**config.mk**
```make
export PLATFORM = asap7
export DESIGN_NAME = ladybird_serial_adder_flat
export DESIGN_NICKNAME = d
export VERILOG_FILES = /design/src/rtl/ladybird_serial_adder_pkg.sv /design/src/rtl/ladybird_serial_adder_if.sv /design/src/rtl/ladybird_digit_adder.sv /design/src/rtl/ladybird_serial_adder.sv /design/src/flat_wrapper.sv
export SDC_FILE = /design/constraint.sdc
export NUM_CORES = 1
export LEC_CHECK = 0
export ABC_AREA = 1
export BUFFER_PORTS_ARGS = -buffer_cell BUFx4_ASAP7_75t_R
export CORE_UTILIZATION = 38
export CORNER = TC
export DETAILED_ROUTE_END_ITERATION = 7
export PLACE_DENSITY_LB_ADDON = 0.25
export RECOVER_POWER = 25
export SETUP_SLACK_MARGIN = 20.0
export SLEW_MARGIN = 10
export SYNTH_ARGS = -nofsm -noshare
export SYNTH_HDL_FRONTEND = slang
export SYNTH_HIERARCHICAL = 1
export SYNTH_MINIMUM_KEEP_SIZE = 0
export SYNTH_SLANG_ARGS = --single-unit
```
**constraint.sdc**
```tcl
# times in ps, capacitances in fF
create_clock -name clk -period 1260 [get_ports clk]
set_input_delay 252 -clock clk [delete_from_list [all_inputs] [get_ports clk]]
set_output_delay 252 -clock clk [all_outputs]
set_load 0.5 [all_outputs]
```
**src/rtl/ladybird_serial_adder_pkg.sv**
```systemverilog
// Shared types and helpers for the ladybird digit-serial adder.
package ladybird_serial_adder_pkg;

  typedef enum logic [1:0] {
    IDLE = 2'd0,
    RUN  = 2'd1,
    DONE = 2'd2
  } state_e;

  // Digit counter width; a single-digit configuration still needs one bit.
  function automatic int unsigned cnt_width(input int unsigned num_digits);
    int unsigned w;
    w = $clog2(num_digits);
    if (w < 1) w = 1;
    return w;
  endfunction

  // Full-adder cell: returns {carry_out, sum}.
  function automatic logic [1:0] full_add(input logic a, input logic b, input logic c);
    return {(a & b) | (a & c) | (b & c), a ^ b ^ c};
  endfunction

endpackage

```
**src/rtl/ladybird_serial_adder_if.sv**
```systemverilog
// Operand/result handshake bundle for ladybird_serial_adder.
// in_sub exists only when LADYBIRD_ADDSUB_EN is defined.
interface ladybird_serial_adder_if #(
  parameter int unsigned WIDTH = 32
) ();

  logic             in_valid;
  logic             in_ready;
  logic [WIDTH-1:0] in_x;
  logic [WIDTH-1:0] in_y;
  logic             in_c;
`ifdef LADYBIRD_ADDSUB_EN
  logic             in_sub;
`endif
  logic             out_valid;
  logic             out_ready;
  logic [WIDTH-1:0] out_q;
  logic             out_c;
  logic             out_ovf;

  modport master (
`ifdef LADYBIRD_ADDSUB_EN
    output in_sub,
`endif
    output in_valid, in_x, in_y, in_c, out_ready,
    input  in_ready, out_valid, out_q, out_c, out_ovf
  );

  modport slave (
`ifdef LADYBIRD_ADDSUB_EN
    input  in_sub,
`endif
    input  in_valid, in_x, in_y, in_c, out_ready,
    output in_ready, out_valid, out_q, out_c, out_ovf
  );

endinterface

```
**src/rtl/ladybird_digit_adder.sv**
```systemverilog
// Combinational DIGIT-bit ripple adder built from a chain of full-adder cells.
module ladybird_digit_adder
  import ladybird_serial_adder_pkg::*;
#(
  parameter int unsigned DIGIT = 4
) (
  input  logic [DIGIT-1:0] i_a,
  input  logic [DIGIT-1:0] i_b,
  input  logic             i_cin,
  output logic [DIGIT-1:0] o_s,
  output logic             o_cout,
  output logic             o_c_msb
);

  logic w_c;

  // o_c_msb is the carry entering the top bit, needed for signed overflow.
  always_comb begin
    w_c     = i_cin;
    o_s     = '0;
    o_c_msb = 1'b0;
    for (int unsigned i = 0; i < DIGIT; i++) begin
      if (i == DIGIT - 1) o_c_msb = w_c;
      {w_c, o_s[i]} = full_add(i_a[i], i_b[i], w_c);
    end
    o_cout = w_c;
  end

endmodule

```
**src/rtl/ladybird_serial_adder.sv**
```systemverilog
// Digit-serial adder: WIDTH-bit x + y + carry, DIGIT bits per clock.
// Optional LADYBIRD_ADDSUB_EN adds in_sub for x - y.
module ladybird_serial_adder
  import ladybird_serial_adder_pkg::*;
#(
  parameter int unsigned WIDTH = 32,
  parameter int unsigned DIGIT = 4
) (
  input  logic                    clk,
  input  logic                    rstn,
  ladybird_serial_adder_if.slave  bus
);

  localparam int unsigned NUM_DIGITS = WIDTH / DIGIT;
  localparam int unsigned CW         = cnt_width(NUM_DIGITS);
  localparam logic [CW-1:0] LAST     = CW'(NUM_DIGITS - 1);

  if ((WIDTH % DIGIT) != 0) begin : g_bad_digit
    $error("ladybird_serial_adder: DIGIT must divide WIDTH");
  end

  state_e           r_state;
  logic [CW-1:0]    r_cnt;
  logic             r_carry;
  logic [WIDTH-1:0] r_x;
  logic [WIDTH-1:0] r_y;
  logic [WIDTH-1:0] r_q;
  logic             r_c;
  logic             r_ovf;
  logic             r_valid;

  logic             w_in_ready;
  logic             w_accept;
  logic [WIDTH-1:0] w_y_in;
  logic             w_c_in;
  logic [DIGIT-1:0] w_xd;
  logic [DIGIT-1:0] w_yd;
  logic [DIGIT-1:0] w_s;
  logic             w_cout;
  logic             w_cmsb;

  assign w_in_ready = (r_state == IDLE) | ((r_state == DONE) & bus.out_ready);
  assign w_accept   = bus.in_valid & w_in_ready;

`ifdef LADYBIRD_ADDSUB_EN
  // Subtraction as x + ~y + 1; the overflow rule is then the same as for add.
  assign w_y_in = bus.in_sub ? ~bus.in_y : bus.in_y;
  assign w_c_in = bus.in_sub ? 1'b1 : bus.in_c;
`else
  assign w_y_in = bus.in_y;
  assign w_c_in = bus.in_c;
`endif

  always_comb begin
    w_xd = '0;
    w_yd = '0;
    for (int unsigned d = 0; d < NUM_DIGITS; d++) begin
      if (r_cnt == CW'(d)) begin
        w_xd = r_x[d*DIGIT +: DIGIT];
        w_yd = r_y[d*DIGIT +: DIGIT];
      end
    end
  end

  ladybird_digit_adder #(
    .DIGIT (DIGIT)
  ) u_digit (
    .i_a     (w_xd),
    .i_b     (w_yd),
    .i_cin   (r_carry),
    .o_s     (w_s),
    .o_cout  (w_cout),
    .o_c_msb (w_cmsb)
  );

  // Control FSM and datapath registers; an accept overrides the DONE->IDLE step.
  always_ff @(posedge clk or negedge rstn) begin
    if (!rstn) begin
      r_state <= IDLE;
      r_cnt   <= '0;
      r_carry <= 1'b0;
      r_x     <= '0;
      r_y     <= '0;
      r_q     <= '0;
      r_c     <= 1'b0;
      r_ovf   <= 1'b0;
      r_valid <= 1'b0;
    end else begin
      case (r_state)
        IDLE: ;
        RUN: begin
          for (int unsigned d = 0; d < NUM_DIGITS; d++) begin
            if (r_cnt == CW'(d)) r_q[d*DIGIT +: DIGIT] <= w_s;
          end
          r_carry <= w_cout;
          r_cnt   <= r_cnt + 1'b1;
          if (r_cnt == LAST) begin
            r_c     <= w_cout;
            r_ovf   <= w_cmsb ^ w_cout;
            r_valid <= 1'b1;
            r_state <= DONE;
          end
        end
        DONE: begin
          if (bus.out_ready) begin
            r_valid <= 1'b0;
            r_state <= IDLE;
          end
        end
        default: r_state <= IDLE;
      endcase

      if (w_accept) begin
        r_x     <= bus.in_x;
        r_y     <= w_y_in;
        r_carry <= w_c_in;
        r_cnt   <= '0;
        r_state <= RUN;
      end
    end
  end

  assign bus.in_ready  = w_in_ready;
  assign bus.out_valid = r_valid;
  assign bus.out_q     = r_q;
  assign bus.out_c     = r_c;
  assign bus.out_ovf   = r_ovf;

endmodule
```
**src/flat_wrapper.sv**
```systemverilog
// flat-port wrapper written by rule: the top's interface ports become plain ports
module ladybird_serial_adder_flat import ladybird_serial_adder_pkg::*;
#(
  parameter int unsigned WIDTH = 32,
  parameter int unsigned DIGIT = 4
)
  (clk, rstn, bus_in_valid, bus_in_x, bus_in_y, bus_in_c, bus_out_ready, bus_in_ready, bus_out_valid, bus_out_q, bus_out_c, bus_out_ovf);
  ladybird_serial_adder_if #(.WIDTH(WIDTH)) bus_i ();
  input  logic clk;
  input  logic rstn;
  input wire logic [$bits(bus_i.in_valid)-1:0] bus_in_valid;
  input wire logic [$bits(bus_i.in_x)-1:0] bus_in_x;
  input wire logic [$bits(bus_i.in_y)-1:0] bus_in_y;
  input wire logic [$bits(bus_i.in_c)-1:0] bus_in_c;
  input wire logic [$bits(bus_i.out_ready)-1:0] bus_out_ready;
  output wire logic [$bits(bus_i.in_ready)-1:0] bus_in_ready;
  output wire logic [$bits(bus_i.out_valid)-1:0] bus_out_valid;
  output wire logic [$bits(bus_i.out_q)-1:0] bus_out_q;
  output wire logic [$bits(bus_i.out_c)-1:0] bus_out_c;
  output wire logic [$bits(bus_i.out_ovf)-1:0] bus_out_ovf;
  assign bus_i.in_valid = bus_in_valid;
  assign bus_i.in_x = bus_in_x;
  assign bus_i.in_y = bus_in_y;
  assign bus_i.in_c = bus_in_c;
  assign bus_i.out_ready = bus_out_ready;
  assign bus_in_ready = bus_i.in_ready;
  assign bus_out_valid = bus_i.out_valid;
  assign bus_out_q = bus_i.out_q;
  assign bus_out_c = bus_i.out_c;
  assign bus_out_ovf = bus_i.out_ovf;
  ladybird_serial_adder #(.WIDTH(WIDTH), .DIGIT(DIGIT)) u_core (.clk(clk), .rstn(rstn), .bus(bus_i));
endmodule
```
==> flow_metrics.py <==
metrics = {
    "drt": {
        "drt_first_pass_iters": 4,
        "wl_m3_um": 779,
        "via_count": 5101,
        "route.antenna.remaining_nets": 0,
        "dr.first_iter.drc_count": 109,
        "route.layer.m2.wl_um": 659,
        "via_per_inst": 6.00,
        "detail_route.wl_per_cell_um": 1.88,
        "wl_mm": 1.60,
        "post-route-drc-count": 0,
        "m4_wirelength_um": 98,
    },
    "synthesis": {
        "synthesis.area_per_instance_um2": 0.149,
        "ys_types": 29,
        "seq_area_frac_synth_pct": 49.6,
        "synth-seq-cells": 105,
        "synthesis.area_um2": 80.3,
        "netlist.area_leader.share_pct": 49.6,
        "warnings_synthesis": 34,
        "synth.area.top_cells": "DFFASRHQNx1_ASAP7_75t_R (50%), NAND2x1_ASAP7_75t_R (9.9%), OA21x2_ASAP7_75t_R (8.6%), NOR2x1_ASAP7_75t_R (5.4%), INVx1_ASAP7_75t_R (3.9%)",
        "syn_inst": 539,
        "yosys.area.top_type": "DFFASRHQNx1_ASAP7_75t_R",
    },
    "setup_path": {
        "cp_data_arrival_time_ps": 671,
        "timing.critical_path.slowest_cell_delay_ps": 149,
        "worstPathCellList": "INVx4, NAND2x2, NOR2x1, NOR2x1, NAND3x1, FAx1, INVx3, FAx1, INVx3, FAx1, INVx3, FAx1, INVx3, INVx1, NOR2x1, AO21x2",
        "cp-end-kind": "register",
        "critical_path_peak_fanout": 17,
        "cp-start-kind": "register",
        "worst_path_max_delay_cell": "DFFASRHQNx1_ASAP7_75t_R",
        "worst_path_class_setup": "reg2reg",
        "crit_required_ps": 1310,
    },
    "grt": {
        "vias_in_the_first_global_route": 4943,
        "grt_start_max_net_pins": 132,
        "grt_first_pass_wirelength_mm": 2.56,
        "grt_overflow": 0,
        "track_usage_pct": 7.24,
    },
    "sta": {
        "timing.final.max_slew_violations": 0,
        "finalCritPeriodShare_pct": 49.3,
        "slew_headroom_pct": 14.6,
        "clock_skew_ps": 4.97,
        "finalWorstPathRequiredPeriod_ps": 621,
        "max_freq_ghz": 1.61,
        "setup_tns_ps": 0,
        "unrepaired_setup_endpoints_after_global_routing": "false",
        "worst_slew_pin_slew_ps": 273,
        "finalHoldViolations": 0,
        "final_setup_violation_count": 0,
    },
    "clock_network": {
        "cts_repair_resize_count": 0,
        "insertion_delay_ps": 67,
        "cts-buffers-inserted": 9,
        "ctsHtreeMaxLevel": 3,
        "cts.root.buffer_cell": "BUFx4_ASAP7_75t_R",
        "tritoncts": "built",
        "numClockSinks": 105,
        "ctsHoldBuffers": 0,
        "postCtsSetupBuffers": 0,
        "clkTransAtPathRegs_ps": 32,
        "clk_path_buf_depth": 2,
    },
    "final_layout": {
        "design.final.nets": 812,
        "final_layout_fill_cell_count": 1059,
        "drive_above_1_share_pct": 30.8,
        "final_common_cell": "BUFx4_ASAP7_75t_R",
        "insertedDiodeCount": 0,
        "syn2layout_area_growth_pct": 23.2,
        "commonest_cells_after_routing_fill_and_taps_aside": "BUFx4_ASAP7_75t_R (112), DFFASRHQNx1_ASAP7_75t_R (105), TIEHIx1_ASAP7_75t_R (105)",
    },
    "floorplanning": {
        "rows": 53,
        "die_height_um": 16.5,
        "die_span_in_x_um": 16.5,
        "num_io_pins": 105,
        "core-area_um2": 207,
        "floorplan.initialDensity_pct": 38.8,
        "dieArea_um2": 274,
    },
    "placement": {
        "hpwl_mm": 1.25,
        "io_buffer_count": 104,
        "gp_congestion": 0.561,
    },
    "worst_hold_path": {
        "hold_class": "reg2reg",
    },
    "run": {
        "max_cap_viol_count": 0,
    },
    "run_status": {
        "status": "complete, no violations",
    },
}
[registers in the layout (all words and copies together), names as in the netlist]
register	count
u_core/r_state	2
u_core/r_y	32
u_core/r_cnt	3
u_core/bus.out_q	32
u_core/bus.out_valid	1
u_core/bus.out_ovf	1
u_core/r_x	32
u_core/r_carry	1
u_core/bus.out_c	1
[area by class of cell]
cell class	instances	area, µm²	area share (%)
Timing Repair Buffer	107	11.2	11.4
Clock inverter	2	0.219	0.221
Multi-Input combinational cell	326	34.2	34.6
Inverter	85	4.10	4.14
Tie cell	105	4.59	4.64
Clock buffer	14	1.72	1.74
Tap cell	106	3.09	3.12
Sequential cell	105	39.8	40.2
[routing by layer]
metal	track usage, %	part of all wire, %	vias to the layer above
M7	0	0	-
M6	0	0	0
M5	2.48	3.9	0
M4	2.01	6.1	60
M3	14.0	49	224
M2	17.1	41	2843
M1	-	-	1974
[cell families (layout without fill, tap and decap cells)]
group	after synthesis	count (layout)	synth area share, %
AND/OR/NAND/NOR	190	190	24.2
AO/OA/AOI/OAI	131	131	17.2
buffers and inverters	107	208	7.79
flip-flops	105	105	49.6
adder cells (fa/ha/maj)	4	4	1.02
other	1	105	0.0545
XOR/XNOR	1	1	0.200
[critical path: cells and delay by family (launching register included)]
kind | cells | cell delay [ps]
adders and majority gates | 4 | 157
buffers and inverters | 6 | 154
DFF | 1 | 149
and+or+nand+nor | 5 | 119
AOI/OAI and AO/OA | 1 | 18
[per-stage QoR]
step           utilization, %  hold slack (ps)  area (µm²)  cells  setup WS (ps)
3_3_place_gp             46.7             70.1        96.7    833            654
4_1_cts                  47.6             69.1        98.6    849            640
2_1_floorplan               -             67.8        84.9    643            717
5_1_grt                  47.8             70.9        99.0    850            614
3_5_place_dp             46.7             70.2        96.7    833            643
6_report                 47.8             68.2        99.0    850            639
[Yosys cell counts, drive strengths merged]
library cell,count
DFFASRHQN,105
NAND2,102
INV,85
OA21,68
NOR2,56
AO21,37
BUF,22
NAND3,13
OAI21,12
NOR3,11
OAI22,6
AOI211,5
FA,4
OR3,4
AOI22,3
AND2,2
AND3,2
TIEHI,1
XOR2,1
[final timing paths]
kind,from,endpoint,slack [ps],cells past startpoint
setup / recovery,u_core/r_cnt[2]$_DFFE_PN0P_,u_core/bus.out_q[3]$_DFFE_PN0P_,639,16
hold / removal,u_core/bus.out_q[6]$_DFFE_PN0P_,u_core/bus.out_q[6]$_DFFE_PN0P_,68,2
setup reg to reg,u_core/r_cnt[2]$_DFFE_PN0P_,u_core/bus.out_q[3]$_DFFE_PN0P_,639,16
hold reg to reg,u_core/bus.out_q[6]$_DFFE_PN0P_,u_core/bus.out_q[6]$_DFFE_PN0P_,68,2
max in group asynchronous,rstn,u_core/bus.out_q[7]$_DFFE_PN0P_,851,2
min in group asynchronous,rstn,u_core/r_y[30]$_DFFE_PN0P_,215,1
Power is left out: the tool's default activity adds up to more than one toggle a clock period on the data nets, which glitch-free logic cannot reach.
